<file path="src/rtl/audio_feed.sv">
// audio_feed: PCM sample feeder for the FM transmitter audio input.
// Samples enter a small FIFO over a valid/ready handshake and are released
// one per audio sample period (TICK_DIV clk cycles) onto a held output bus.
// An empty FIFO at a tick produces midscale silence and an underrun pulse.
// Optional feature macro: AUDIO_FEED_UNDERRUN_CNT_EN adds a saturating
// 16-bit underrun counter output.
module audio_feed #(
    parameter int DW       = 10,
    parameter int DEPTH    = 16,
    parameter int TICK_DIV = 1134
) (
    input  logic                     clk,
    input  logic                     rst_n,
    input  logic [DW-1:0]            s_data,
    input  logic                     s_valid,
    output logic                     s_ready,
    output logic [DW-1:0]            data_out,
    output logic                     sample_stb,
    output logic [$clog2(DEPTH):0]   level,
    output logic                     underrun
`ifdef AUDIO_FEED_UNDERRUN_CNT_EN
    ,
    output logic [15:0]              underrun_cnt
`endif
);

    localparam int AW = $clog2(DEPTH);
    localparam int LW = AW + 1;
    localparam int CW = $clog2(TICK_DIV);
    localparam logic [DW-1:0] MIDSCALE = {1'b1, {(DW-1){1'b0}}};
    localparam logic [CW-1:0] DIV_LAST = CW'(TICK_DIV - 1);
    localparam logic [LW-1:0] LVL_FULL = LW'(DEPTH);

    logic [DW-1:0] mem_q [DEPTH];
    logic [AW-1:0] wr_ptr_q, wr_ptr_d;
    logic [AW-1:0] rd_ptr_q, rd_ptr_d;
    logic [LW-1:0] level_q, level_d;
    logic [CW-1:0] div_q, div_d;
    logic [DW-1:0] data_q, data_d;
    logic          stb_q, stb_d;
    logic          und_q, und_d;

    logic full;
    logic empty;
    logic tick;
    logic push;
    logic pop;

    // Handshake: a sample transfers on a rising edge where s_valid && s_ready.
    // s_ready depends only on registered occupancy (never on s_valid), so a
    // full FIFO refuses a push even if a pop happens on that same edge.
    assign full    = (level_q == LVL_FULL);
    assign empty   = (level_q == '0);
    assign tick    = (div_q == DIV_LAST);
    assign s_ready = !full;
    assign push    = s_valid && s_ready && rst_n;
    assign pop     = tick && !empty;

    assign data_out   = data_q;
    assign sample_stb = stb_q;
    assign level      = level_q;
    assign underrun   = und_q;

    // Sample storage; contents are don't-care after reset, so no reset here.
    always_ff @(posedge clk) begin
        if (push) begin
            mem_q[wr_ptr_q] <= s_data;
        end
    end

    // Next-state: free-running divider, pointer/level update, output on tick.
    always_comb begin
        wr_ptr_d = wr_ptr_q;
        rd_ptr_d = rd_ptr_q;
        data_d   = data_q;
        stb_d    = 1'b0;
        und_d    = 1'b0;
        div_d    = tick ? '0 : div_q + CW'(1);
        if (push) begin
            wr_ptr_d = wr_ptr_q + AW'(1);
        end
        if (tick) begin
            stb_d = 1'b1;
            if (empty) begin
                data_d = MIDSCALE;
                und_d  = 1'b1;
            end else begin
                data_d   = mem_q[rd_ptr_q];
                rd_ptr_d = rd_ptr_q + AW'(1);
            end
        end
        level_d = level_q + LW'(push) - LW'(pop);
    end

    // State registers with asynchronous active-low reset.
    always_ff @(posedge clk or negedge rst_n) begin
        if (!rst_n) begin
            wr_ptr_q <= '0;
            rd_ptr_q <= '0;
            level_q  <= '0;
            div_q    <= '0;
            data_q   <= MIDSCALE;
            stb_q    <= 1'b0;
            und_q    <= 1'b0;
        end else begin
            wr_ptr_q <= wr_ptr_d;
            rd_ptr_q <= rd_ptr_d;
            level_q  <= level_d;
            div_q    <= div_d;
            data_q   <= data_d;
            stb_q    <= stb_d;
            und_q    <= und_d;
        end
    end

`ifdef AUDIO_FEED_UNDERRUN_CNT_EN
    logic [15:0] ucnt_q, ucnt_d;

    assign underrun_cnt = ucnt_q;

    // Saturating underrun count, advancing on the edge the underrun pulse starts.
    always_comb begin
        ucnt_d = ucnt_q;
        if (tick && empty && (ucnt_q != 16'hFFFF)) begin
            ucnt_d = ucnt_q + 16'd1;
        end
    end

    // Underrun counter register; cleared only by reset.
    always_ff @(posedge clk or negedge rst_n) begin
        if (!rst_n) begin
            ucnt_q <= '0;
        end else begin
            ucnt_q <= ucnt_d;
        end
    end
`endif

endmodule
</file>
<file path="config.mk">
export PLATFORM = asap7
export DESIGN_NAME = audio_feed
export DESIGN_NICKNAME = d
export VERILOG_FILES = /design/src/rtl/audio_feed.sv
export SDC_FILE = /design/constraint.sdc
export NUM_CORES = 1
export LEC_CHECK = 0
export BUFFER_PORTS_ARGS = -buffer_cell BUFx4_ASAP7_75t_R
export CORE_UTILIZATION = 40
export CORNER = TC
export DETAILED_ROUTE_END_ITERATION = 6
export PLACE_DENSITY = 0.72
export SLEW_MARGIN = 20
export SYNTH_ARGS = -nofsm -noshare
export SYNTH_HDL_FRONTEND = slang
export SYNTH_SLANG_ARGS = --single-unit
</file>
<file path="constraint.sdc">
# times in ps, capacitances in fF
create_clock -name clk -period 320 [get_ports clk]
set_input_delay 32 -clock clk [delete_from_list [all_inputs] [get_ports clk]]
set_output_delay 32 -clock clk [all_outputs]
set_load 10 [all_outputs]
</file>
---- After elaboration in Yosys (flattened, before gate mapping) ----
Memory sizes are Yosys's and may differ from the RTL's.
Index checks and enable logic that the tools add are counted.
Widths: inputs -> output; s select.
storage, ports and cells
  flip-flop bits (word level) ............. 36
  input port bits ......................... 13
  memory bits (writable) .................. 160
  logic and storage cells ................. 30
  memories kept ........................... 1
operators by class
  $add $sub $neg .......................... 5
  equality and inequality tests ........... 2
  reduce and logical (&&, ||, !) cells .... 7
  bitwise operators ....................... 1
  muxes and demuxes ....................... 7
memory list
  name   words  bits a word  read ports  clocked after Yosys merged registers in  wr ports  RTL line  RTL
  mem_q  16     10           1           0                                        1         34        logic [DW-1:0] mem_q [DEPTH];
operators with widths
  cell                   number
  $add 11x1->11 const B  1
  $eq 11x11->1 const B   1
  $mux 11                1
  $mux 10                1
  $add 4x1->4 const B    2
  $add 5x1->5            1
  $eq 5x5->1 const B     1
  $logic_not 5->1        1
  $mux 1                 5
  $sub 5x1->5            1
  $logic_and 1x1->1      3
  $logic_not 1->1        2
  $reduce_and 2->1       1
  $not 1->1              1

---- Depth between registers and ports, before layout ----
Gate-level depths: netlist (run 1).
  depth after elaboration ................. 6
  depth in mapped cells ................... 9
  mapped depth without buffers ............ 9

---- Worst setup path after synthesis (run 1) ----
No wires, ideal clock.
  path type ............................... register -> register
  from .................................... reg level_q[1] (netlist: level[1])
  to ...................................... reg level_q[4] (netlist: level[4])
  library setup time ...................... 18.9 ps
  setup slack ............................. -54.5 ps
  buffers on the path ..................... 1
  period minus slack after synthesis ...... 374.5 ps
  arrival time ............................ 355.5 ps
  cell stages (with the launch flop) ...... 9
  data required time ...................... 301.1 ps
  cells stage by stage .................... DFFASRHQNx1 -> AND4x2 -> AOI21x1 -> BUFx3 -> OR5x1 -> FAx1 -> NOR2x1 -> AO32x1 -> XNOR2x2
on the way
  cells in the longest elaborated chain, start to end .. 6
  elaborated cells on any way between the ends .. 9
  those cells by class .................... add/sub (2); eq/ne (1); reduce/logical (6)
RTL lines
  element                         RTL line  RTL
  start, declared                 37        logic [LW-1:0] level_q, level_d;
  start signal, assigned          108       level_q <= level_d;
  $eq 5x5->1                      52        assign full = (level_q == LVL_FULL);
  $logic_not 1->1                 55        assign s_ready = !full;
  $logic_and 1x1->1 (2 in a row)  56        assign push = s_valid && s_ready && rst_n;
  $add 5x1->5                     92        level_d = level_q + LW'(push) - LW'(pop);
  $sub 5x1->5 (*)                 92
  via level_d[4]                  37
The timed path passes the listed nets; every way through them passes the cells marked *.
A chain may end at the register's enable or synchronous reset.

---- Worst setup path in the final report (run 1) ----
  from .................................... reg div_q[10]
  to ...................................... reg level_q[4] (netlist: level[4])
on the way
  cells in the longest elaborated chain, start to end .. 3
RTL lines
  element                 RTL line  RTL
  start, declared         38        logic [CW-1:0] div_q, div_d;
  start signal, assigned  109       div_q <= div_d;
  $eq 11x11->1            54        assign tick = (div_q == DIV_LAST);
  $logic_and 1x1->1       57        assign pop = tick && !empty;
  $sub 5x1->5             92
  via level_d[4]          37
The timed path passes the listed nets, and every way through them passes these cells.

==> results.md, run 1 <==
- Initial Utilization: 40.4%
- Startpoint Class: flip-flop
- Synthesized area: 133 µm²
- Top delay family on crit path: simple AND/OR/NAND/NOR gates
- Die Y: 20.2 µm
- Yosys warns: 1
- H-tree Lvls: 4
- Hold Fails Final Rpt: 0
- Hold Path Sink: mem_q[2][7]
- Worst path slowest cell: DFFASRHQNx1
- Area leader, netlist: DFFHQNx1
- Slew @ Worst Pin: 152 ps
- Max-cap violations: 0
- Worst EP arrival: 403 ps
- Drt drc: 0
- Asr flop ratio synth: 18.4%
- First-pass GRT wire length: 3.84 mm
- Final HPWL DP: about 1.6 mm
- Leading post-synthesis cells by cell area: DFFHQNx1 35%, AO21x1 11%, DFFASRHQNx1 10%
- Number of global-route vias before repair: 7781
- CTS tree: done
- DR vias: 8668
- Peak supply drop: approximately 5.7 mV
- CTS buffer count: 17
- Drt pass-1 iters: 4
- Reg2reg start: div_q[10]
- Post-synthesis cell count: 1018
- Failing checks: setup timing
- Crit path buf inv count: 1
- WP data required: slightly below 400 ps
- Post-synth top cells: 160 x AO21x1, 160 x DFFHQNx1, 136 x NOR2x1, 112 x INVx1, 105 x NAND2x1
- Depth of the worst register-to-register path: 9
- Via-to-Cell Ratio: 7.02
- Slew Limit Fails: 0
- Pre-CTS setup slack: -15.9 ps
- Core area: ~330 µm²
- Ant. Diodes: 0
- Ports: 31
- Largest net degree at the start of global routing: 86
- IO Port Bufs: 30
- Top-area cell type share of the netlist area: 35.2%
- CP endpoint kind: flip-flop
- Largest stage delay, worst path: 61 ps
- Worst Hold Path Cells: 3
- WL/cell: 1.94 µm
- Sequential element share of the synthesized area: 45.5%
- Setup Crit Path Kind: reg -> reg
- Nets: approximately 1100
- Min Hold Slack: 5.14 ps
- Worst-Skew Late Latency: 87 ps
- Critical path fanouts, max: 2
- Row count: 67
- Pleak: about 130 nW
- Clock Sinks: approximately 200
- Clock-pin slew on the worst setup and hold paths: 21 ps
- Worst hold path class: in -> reg
- Worst R2R Setup Slack: -15 ps
- Beginning of the worst hold path: s_data[7]
- Final worst slack: -14.8 ps
- Die area: 408 µm²
- CTS max path bufs: 2
- Root Driver: BUFx4
- Primary FF master, synth: DFFHQNx1
- FF+latch count, synth: about 200
- Die width: just over 20 µm
- Reg-to-Reg End: level[4]
- Post-synth cell types: 35
- Clock skew: 6.50 ps
- Grt ovf: 0
- # setup viols final: 11
- Tcrit/Tclk final: 105%
- Max_slew headroom: 52.4%
- Total GRT Usage: 7.21%
- Fmax: 2990 MHz
- Worst path cell trace: INVx1 -> AND4x1 -> AND4x1 -> XNOR2x2 -> AND2x4 -> FAx1 -> NOR2x1 -> AO32x1 -> XNOR2x2
- Fin crit period: 335 ps
- Run status: complete, but fails checks
- CTS resizes: 0
- Unrepaired setup endpoints after global routing: true
- Area growth from synthesis to layout: 11.8%
- DR iter-0 viols: 230
- Cell Pwr Density: 21100 nW/µm²
- Avg Inst Size Synth: approximately 0.13 µm²
- Share of layout cells above drive strength 1: between 20% and 30%
- Final ANT Viol Nets: 0
- DRT Wirelength: 2.39 mm
- Final RePlAce weighted congestion: 0.537
## final cells by class
class,count,area [µm²]
Clock buffer,20,4.32
Clock inverter,12,1.91
Fill cell,1539,180
Inverter,113,4.96
Multi-Input combinational cell,629,61.2
Sequential cell,196,60.3
Tap cell,134,3.91
Tie cell,36,1.57
Timing Repair Buffer,94,9.94
## per-stage QoR
stage	setup TNS [ps]	area [µm²]	instances	power, mW	utilization (%)
finish	-54.6	148	1234	3.13	45.1
global route	-21.7	148	1234	3.23	45.1
CTS	-16.5	148	1231	3.13	45.1
detailed placement	-15.9	141	1186	2.54	42.9
global placement	-12.8	141	1186	2.53	42.9
floorplan	-40.9	134	1053	2.41	-
## state kept, by name, summed over array words and instances, names as in the netlist
signal and count:
mem_q 160, rd_ptr_q 4, wr_ptr_q 4, underrun 1, div_q 11, data_out 10, sample_stb 1, level 5
## cells in the final DEF, fill, tap and decap left out, drive strengths merged, types with 4 or more instances in the layout
cell       synthesis  final
DFFASRHQN         36     36
NOR2             136    136
TIEHI              1     36
OR3               13     13
AND5               4      4
XNOR2             16     16
AND4              12     12
OA21              28     28
OR5                4      4
NAND2            105    105
BUF               79    114
AND2              19     19
INV              113    122
DFFHQN           160    160
AO21             160    160
AND3              19     19
OA33              16     16
OA211             78     78
## worst max path at each step
stage | from | endpoint | cells after the start
after CTS | div_q[10] | level[4] | 9
final | div_q[10] | level[4] | 9
after detailed placement | div_q[5] | level[4] | 9
after floorplan | level[1] | level[4] | 9
after global placement | div_q[5] | level[4] | 9
after global routing | div_q[10] | level[4] | 9
## tightest hold or removal path: stages
cell	delay [ps]
BUFx2	15
BUFx4	33
AO21x1	26
## per-layer routing
metal | part of all wire, % | global-route usage, % | vias to the layer above | routed length, µm
M4 | 7.5 | 1.39 | 32 | 179
M2 | 44 | 18.2 | 4775 | 1040
M3 | 47 | 14.0 | 378 | 1130
M6 | 0 | 0 | 0 | 0
M7 | 0 | 0 | - | 0
M5 | 1.4 | 1.48 | 0 | 33
M1 | - | - | 3483 | -
## power by group
| group | internal, mW | switching [mW] | leakage [nW] |
|---|---|---|---|
| logic | 0.601 | 0.436 | 74.9 |
| registers | 1.26 | 0.230 | 42.1 |
| clock network | 0.309 | 0.294 | 8.21 |
## kinds of logic after synthesis
logic type / after synthesis / share of synthesized area, %
simple gates: 319 / 21.5
buf+inv: 192 / 8.33
flops: 196 / 45.5
compound gates: 291 / 22.3
fa+ha+maj: 1 / 0.154
xor+xnor: 18 / 2.19
other cells: 1 / 0.0330
## repair_timing
action | 4_1_cts | 5_1_grt
endpoints found under the setup margin | 1 | 1
endpoints found under the hold margin | 187 | 0
setup buffers | 1 | 3
hold buffers | 12 | 0
pin swaps | 2 | 2
No activity file was read; power rests on OpenSTA's default activity.
==> inputs of run 2 (changes only) <==
--- a/config.mk
+++ b/config.mk
@@ -5,6 +5,7 @@
 export SDC_FILE = /design/constraint.sdc
 export NUM_CORES = 1
 export LEC_CHECK = 0
+export ABC_AREA = 1
 export BUFFER_PORTS_ARGS = -buffer_cell BUFx4_ASAP7_75t_R
 export CORE_UTILIZATION = 40
 export CORNER = TC
==> run 2 against run 1 <==
- the flow still finishes with violations (setup timing)
- sequential share of layout area down 3.3 points
- largest power group unchanged
- synthesized cell count up 2.4%
- total power down 1.2%
- die area up 3.7%
- combinational power up 8%
==> results.md, run 2 <==
- Largest net degree at the start of global routing: 37 (-57%)
- First-pass GRT wire length: 4.30 mm (+12%)
- Drt drc: 0 (unchanged)
- Initial Utilization: 40.6% (+0.21 points)
- Row count: 68 (+1.5%)
- Pleak: 145 nW (+16%)
- Leading cell type in the layout, fill and taps excluded: DFFHQNx1
- Peak supply drop: 6.67 mV (+17%)
- Root Driver: BUFx4
- Area growth from synthesis to layout: 16.6%
- Fmax: 2970 MHz (-0.50%)
- Leading post-synthesis cells by cell area: DFFHQNx1 34%, DFFASRHQNx1 9.9%, AO21x1 9.2%
- Share of layout cells above drive strength 1: 26.2% (-0.082 points)
- Slew @ Worst Pin: 134 ps (-18.9 ps)
- Die width: 20.6 µm (+1.9%)
- Asr flop ratio synth: 18.4% (unchanged)
- Worst EP arrival: 404 ps (about the same)
- Slew Limit Fails: 0 (unchanged)
- Total GRT Usage: 7.99% (+0.78 points)
- CTS tree: done
- CTS buffer count: 17 (unchanged)
- Ports: 31 (unchanged)
- Die Y: 20.6 µm (+1.9%)
- Startpoint Class: flip-flop
- Post-synth top cells: 160 x DFFHQNx1, 145 x AO21x1, 144 x INVx1, 141 x NAND2x1, 103 x OAI21x1
- Critical path fanouts, max: 2 (unchanged)
- Unrepaired setup endpoints after global routing: true
- Commonest non-fill, non-tap cells in the layout: 160 x DFFHQNx1, 145 x AO21x1, 143 x INVx1
- Fillers: 1622 (+5.4%)
- Top-area cell type share of the netlist area: 33.8% (-1.4 points)
- Drt pass-1 iters: 4 (unchanged)
- Worst-Skew Late Latency: 88 ps (about the same)
- Crit path buf inv count: 2 (+1)
- Core area: 340 µm² (+3.6%)
- DRT Wirelength: 2.74 mm (+15%)
- CP endpoint kind: flip-flop
- Worst path slowest cell: DFFASRHQNx1
- Fin crit period: 336 ps (+1.69 ps)
- Max FFs per register: 160 (unchanged)
- Clock skew: 6.79 ps (+0.296 ps)
- Final worst slack: -16.5 ps (-1.69 ps)
- FF+latch area: 60.3 µm² (unchanged)
- Number of global-route vias before repair: 8229 (+5.8%)
- Worst path cell trace: INVx1 -> NAND2x1 -> NOR2x1 -> NAND2x1 -> NOR3x1 -> XOR2x2 -> AND2x4 -> FAx1 -> BUFx3 -> AO32x1 -> XOR2x2
- Max-cap violations: 0 (unchanged)
- Biggest register: mem_q
- Final RePlAce weighted congestion: 0.576 (+7.2%)
- Cell Pwr Density: 19200 nW/µm² (-9.1%)
- Clock Sinks: 196 (unchanged)
- # setup viols final: 2 (-9)
- Final core occ: 47.4% (+2.2 points)
- Run status: complete, but fails checks
- WP data required: 387 ps (about the same)
- Hold Fails Final Rpt: 0 (unchanged)
- Failing checks: setup timing
- FF+latch count, synth: 196 (unchanged)
- Leading cell type by number of instances after synthesis: DFFHQNx1
- Post-placement cell count: 1248 (+5.2%)
- Synthesized area: 138 µm² (+4.2%)
- Ant. Diodes: 0 (unchanged)
- Max_slew headroom: 58.3% (+5.9 points)
- Top delay family on crit path: simple AND/OR/NAND/NOR gates
- Avg Inst Size Synth: 0.133 µm² (+1.8%)
- H-tree Lvls: 4 (unchanged)
- Grt ovf: 0 (unchanged)
- CTS max path bufs: 2 (unchanged)
- Post-synth cell types: 32 (-8.6%)
- Area occupied by multi-input gates: 68.2 µm² (+11%)
- Final HPWL DP: 1.97 mm (+26%)
- Total negative slack: -18.9 ps (+35.8 ps)
- DR vias: 8988 (+3.7%)
- Largest stage delay, worst path: 61 ps (about the same)
- Area leader, netlist: DFFHQNx1
- Die area: 423 µm² (+3.7%)
- Nets: 1177 (+6.9%)
- DR iter-0 viols: 160 (-30%)
- WL/cell: 2.09 µm (+7.9%)
- Final ANT Viol Nets: 0 (unchanged)
- Post-synthesis cell count: 1042 (+2.4%)
- Sequential element share of the synthesized area: 43.7% (-1.8 points)
- Via-to-Cell Ratio: 6.85 (-2.5%)
- IO Port Bufs: 30 (unchanged)
- Tcrit/Tclk final: 105% (+0.53 points)
- Clock-pin slew on the worst setup and hold paths: 19 ps (about the same)
- Yosys warns: 1 (unchanged)
- Setup Crit Path Kind: reg -> reg
- Worst hold path class: in -> async
- Primary FF master, synth: DFFHQNx1
- Post-route insts no fill: 1312 (+6.3%)
==> run 2: worst reg2reg max path: stages (launching register included) <==
cell         delay, ps
DFFASRHQNx1         61
INVx1               16
NAND2x1             18
NOR2x1              14
NAND2x1             18
NOR3x1              19
XOR2x2              40
AND2x4              20
FAx1                22
BUFx3               27
AO32x1              29
XOR2x2              33
==> run 2: path summary, 6_finish.rpt <==
kind / startpoint / endpoint / slack, ps / cells after the start
worst max-delay path: div_q[3] / level[4] / -16 / 11
worst min-delay path: rst_n / level[3] / 5 / 4
worst max register to register: div_q[3] / level[4] / -16 / 11
worst min register to register: mem_q[13][0] / mem_q[13][0] / 65 / 2
max in group asynchronous: rst_n / data_out[9] / 239 / 4
min in group clk: s_data[2] / mem_q[0][2] / 14 / 4
==> run 2: where the power goes <==
part	leakage [nW]	total (mW)	switching (mW)	internal (mW)
combinational	95.3	1.12	0.584	0.533
clock	8.05	0.602	0.309	0.293
sequential	41.7	1.37	0.150	1.22
==> run 2: timing repair <==
action                                  in CTS  in global routing
gates resized for setup                      0                 13
hold buffers                                23                  0
pin swaps                                    0                  1
setup buffers                                2                  6
endpoints found under the setup margin       1                 47
cloned                                       0                  2
endpoints found under the hold margin       98                  0
==> run 2: logic make-up after synthesis <==
| logic type | Yosys count | share of synthesized area (%) |
|---|---|---|
| buf+inv | 215 | 9.32 |
| xor+xnor | 14 | 1.63 |
| other cells | 1 | 0.0317 |
| flops | 196 | 43.7 |
| simple gates | 274 | 18.2 |
| compound gates | 341 | 26.9 |
| fa+ha+maj | 1 | 0.148 |
==> run 2: area by class of cell <==
cell class	instances	share of cell area (%)
Multi-Input combinational cell	630	42.3
Clock inverter	13	1.82
Sequential cell	196	37.4
Inverter	146	4.01
Tap cell	136	2.46
Tie cell	36	0.978
Timing Repair Buffer	136	8.46
Clock buffer	19	2.49
==> run 2: through the flow <==
step                total power, mW  worst slack (ps)  instance area [µm²]  hold slack (ps)
finish                         3.09             -16.5                  161             5.09
global route                   3.18             -28.8                  161             5.09
CTS                            3.09             -17.7                  160             8.94
detailed placement             2.50             -13.6                  151             64.9
global placement               2.48             -4.20                  151             64.7
floorplan                      2.37             -77.1                  144             5.33
==> run 2: layer usage <==
layer | wire length (µm) | up-vias | share of wire, % | global-route usage, %
M1 | - | 3561 | - | -
M2 | 1130 | 5014 | 41 | 19.2
M3 | 1350 | 381 | 49 | 16.2
M4 | 215 | 32 | 7.8 | 1.92
M5 | 37 | 0 | 1.4 | 1.53
M6 | 0 | 0 | 0 | 0
M7 | 0 | - | 0 | 0
==> inputs of run 3 (changes only) <==
--- a/config.mk
+++ b/config.mk
@@ -15,3 +15,4 @@
 export SYNTH_ARGS = -nofsm -noshare
 export SYNTH_HDL_FRONTEND = slang
 export SYNTH_SLANG_ARGS = --single-unit
+export TNS_END_PERCENT = 1
==> run 3 against run 2 <==
- clock skew fell by 0.39 ps
- maximum frequency grew 1.5%
- sequential share of layout area rose by 0.75 points
- the flow still finishes with violations (setup timing)
- design area shrank 2.0%
- global-route usage increased by 0.084 points
- clock power increased by 7.6%
- sequential power is essentially flat
- count of clock-buffer cells in the layout rose by 3
- total power shrank 1.1%
- combinational power fell by 7%
- via count rose by 0.67%
- routed wire length grew 0.33%
==> results.md, run 3 (same netlist as run 2, synthesis figures left out) <==
- Run status: complete, but fails checks
- Failing checks: setup timing
- Slew @ Worst Pin: 136 ps (+2.94 ps)
- Tot Pwr: 3.05 mW (-1.1%)
- Clock Sinks: 196 (unchanged)
- Die Y: 20.6 µm (unchanged)
- Leading cell type in the layout, fill and taps excluded: DFFHQNx1
- DR iter-0 viols: 178 (+11%)
- Die width: 20.6 µm (unchanged)
- Pleak: 141 nW (-2.6%)
- Fmax: 3020 MHz (+1.5%)
- Initial Utilization: 40.6% (unchanged)
- Biggest register: mem_q
- Final RePlAce weighted congestion: 0.565 (-1.9%)
- Fillers: 1637 (+0.92%)
- Worst hold path class: in -> async
- Number of global-route vias before repair: 8216 (-0.16%)
- Clock-pin slew on the worst setup and hold paths: 19 ps (about the same)
- Clock skew: 6.40 ps (-0.390 ps)
- Commonest non-fill, non-tap cells in the layout: 160 x DFFHQNx1, 145 x AO21x1, 142 x INVx1
- WL/cell: 2.10 µm (+0.56%)
- Drt drc: 0 (unchanged)
- Die area: 423 µm² (unchanged)
- Share of layout cells above drive strength 1: 21.3% (-4.9 points)
- Post-placement cell count: 1248 (unchanged)
- Worst path slowest cell: DFFASRHQNx1
- Startpoint Class: flip-flop
- Critical path fanouts, max: 3 (+1)
- H-tree Lvls: 4 (unchanged)
- Crit path buf inv count: 1 (-1)
- CTS buffer count: 17 (unchanged)
- Worst path cell trace: NAND2x2 -> NOR2x2 -> NAND2x2 -> NAND2x2 -> INVx4 -> XOR2x2 -> AND2x4 -> FAx1 -> NOR2x1 -> AO32x1 -> XOR2x2
- Max_slew headroom: 57.3% (-0.92 points)
- Total negative slack: -27.8 ps (-8.95 ps)
- Cell Pwr Density: 19300 nW/µm² (+0.89%)
- Area occupied by multi-input gates: 64.9 µm² (-4.8%)
- Peak supply drop: 5.98 mV (-10%)
- Root Driver: BUFx4
- Drt pass-1 iters: 4 (unchanged)
- Grt ovf: 0 (unchanged)
- CP endpoint kind: flip-flop
- FF+latch area: 60.3 µm² (unchanged)
- Via-to-Cell Ratio: 6.91 (+0.90%)
- Slew Limit Fails: 0 (unchanged)
- Largest stage delay, worst path: 70 ps (+10 ps)
- Nets: 1174 (-0.25%)
- Max FFs per register: 160 (unchanged)
- Fin crit period: 332 ps (-4.82 ps)
- Final HPWL DP: 1.87 mm (-5.1%)
- Fin area: 158 µm² (-2.0%)
- Largest net degree at the start of global routing: 40 (+8.1%)
- CTS max path bufs: 2 (unchanged)
- Ports: 31 (unchanged)
- Placed inst area: 148 µm² (-2.0%)
- Max-cap violations: 0 (unchanged)
- DR vias: 9048 (+0.67%)
- Final ANT Viol Nets: 0 (unchanged)
- Top delay family on crit path: simple AND/OR/NAND/NOR gates
- Tcrit/Tclk final: 104% (-1.5 points)
- Ant. Diodes: 0 (unchanged)
- DRT Wirelength: 2.75 mm (+0.33%)
- Row count: 68 (unchanged)
- Final worst slack: -11.7 ps (+4.82 ps)
- Pre-CTS setup slack: -14.8 ps (-1.18 ps)
- # setup viols final: 7 (+5)
- Hold Fails Final Rpt: 0 (unchanged)
- Setup Crit Path Kind: reg -> reg
- First-pass GRT wire length: 4.38 mm (+1.8%)
- IO Port Bufs: 30 (unchanged)
- WP data required: 387 ps (about the same)
- Critical path's most frequent cell: NAND2x2
- Total GRT Usage: 8.07% (+0.084 points)
- Worst-Skew Late Latency: 87 ps (about the same)
- Area growth from synthesis to layout: 14.4%
- Post-route insts no fill: 1309 (-0.23%)
- Final core occ: 46.4% (-0.93 points)
- CTS tree: done
- Unrepaired setup endpoints after global routing: true
- Min Hold Slack: 14.3 ps (+9.18 ps)
- Worst EP arrival: 399 ps (-5 ps)
- Core area: 340 µm² (unchanged)
run 3: changes by cell type in the layout (fill, tap and decap cells not counted), moves of 2 or more:
cell,before,now
NAND2x2,63,7
INVx6,3,1
BUFx24,1,3
BUFx3,57,52
NAND2x1,85,141
run 3: final timing paths:
path	from	to	slack, ps	cells past startpoint
max reg2reg	level[3]	level[4]	-12	11
min in group clk	s_data[9]	mem_q[8][9]	16	4
max in group asynchronous	rst_n	data_out[9]	245	4
min	rst_n	sample_stb	14	4
max	level[3]	level[4]	-12	11
min reg2reg	mem_q[9][0]	mem_q[9][0]	65	2
run 3: layer usage:
| layer | track usage [%] | wire (µm) | vias to the layer above | part of all wire, % |
|---|---|---|---|---|
| M3 | 16.0 | 1340 | 447 | 49 |
| M1 | - | - | 3555 | - |
| M5 | 1.36 | 28 | 0 | 1.0 |
| M2 | 20.5 | 1150 | 5022 | 42 |
| M7 | 0 | 0 | - | 0 |
| M6 | 0 | 0 | 0 | 0 |
| M4 | 1.36 | 232 | 24 | 8.4 |
run 3: where the power goes:
| group | total, mW | switching, mW | internal, mW |
|---|---|---|---|
| logic | 1.04 | 0.537 | 0.500 |
| clock network | 0.648 | 0.295 | 0.352 |
| registers | 1.37 | 0.150 | 1.22 |
| total | 3.05 | 0.982 | 2.07 |
run 3: area by class of cell:
cell class                 count  share of cell area [%]
clock buffer                  22                    3.17
clock inverter                10                    1.49
inverter                     146                    4.10
multi-input combinational    630                    41.1
sequential                   196                    38.2
tap                          136                    2.51
tie                           36                   0.997
timing repair buffer         133                    8.42
run 3: repair_timing:
item                                    in CTS  in global routing
hold buffers                                24                  0
resized for setup                            1                  5
setup buffers                                3                  2
pin swaps                                    9                 10
endpoints found under the setup margin       1                 75
hold endpoints to repair                    98                  0
gates cloned                                 0                  0
run 3: worst register-to-register path, delay by kind of cell, from the launching register on:
| family | cells | stage delay [ps] |
|---|---|---|
| buffers and inverters | 1 | 9 |
| DFF | 1 | 70 |
| adders and majority gates | 1 | 28 |
| AOI/OAI and AO/OA | 1 | 33 |
| and+or+nand+nor | 6 | 109 |
| xor gates and xnor gates | 2 | 62 |
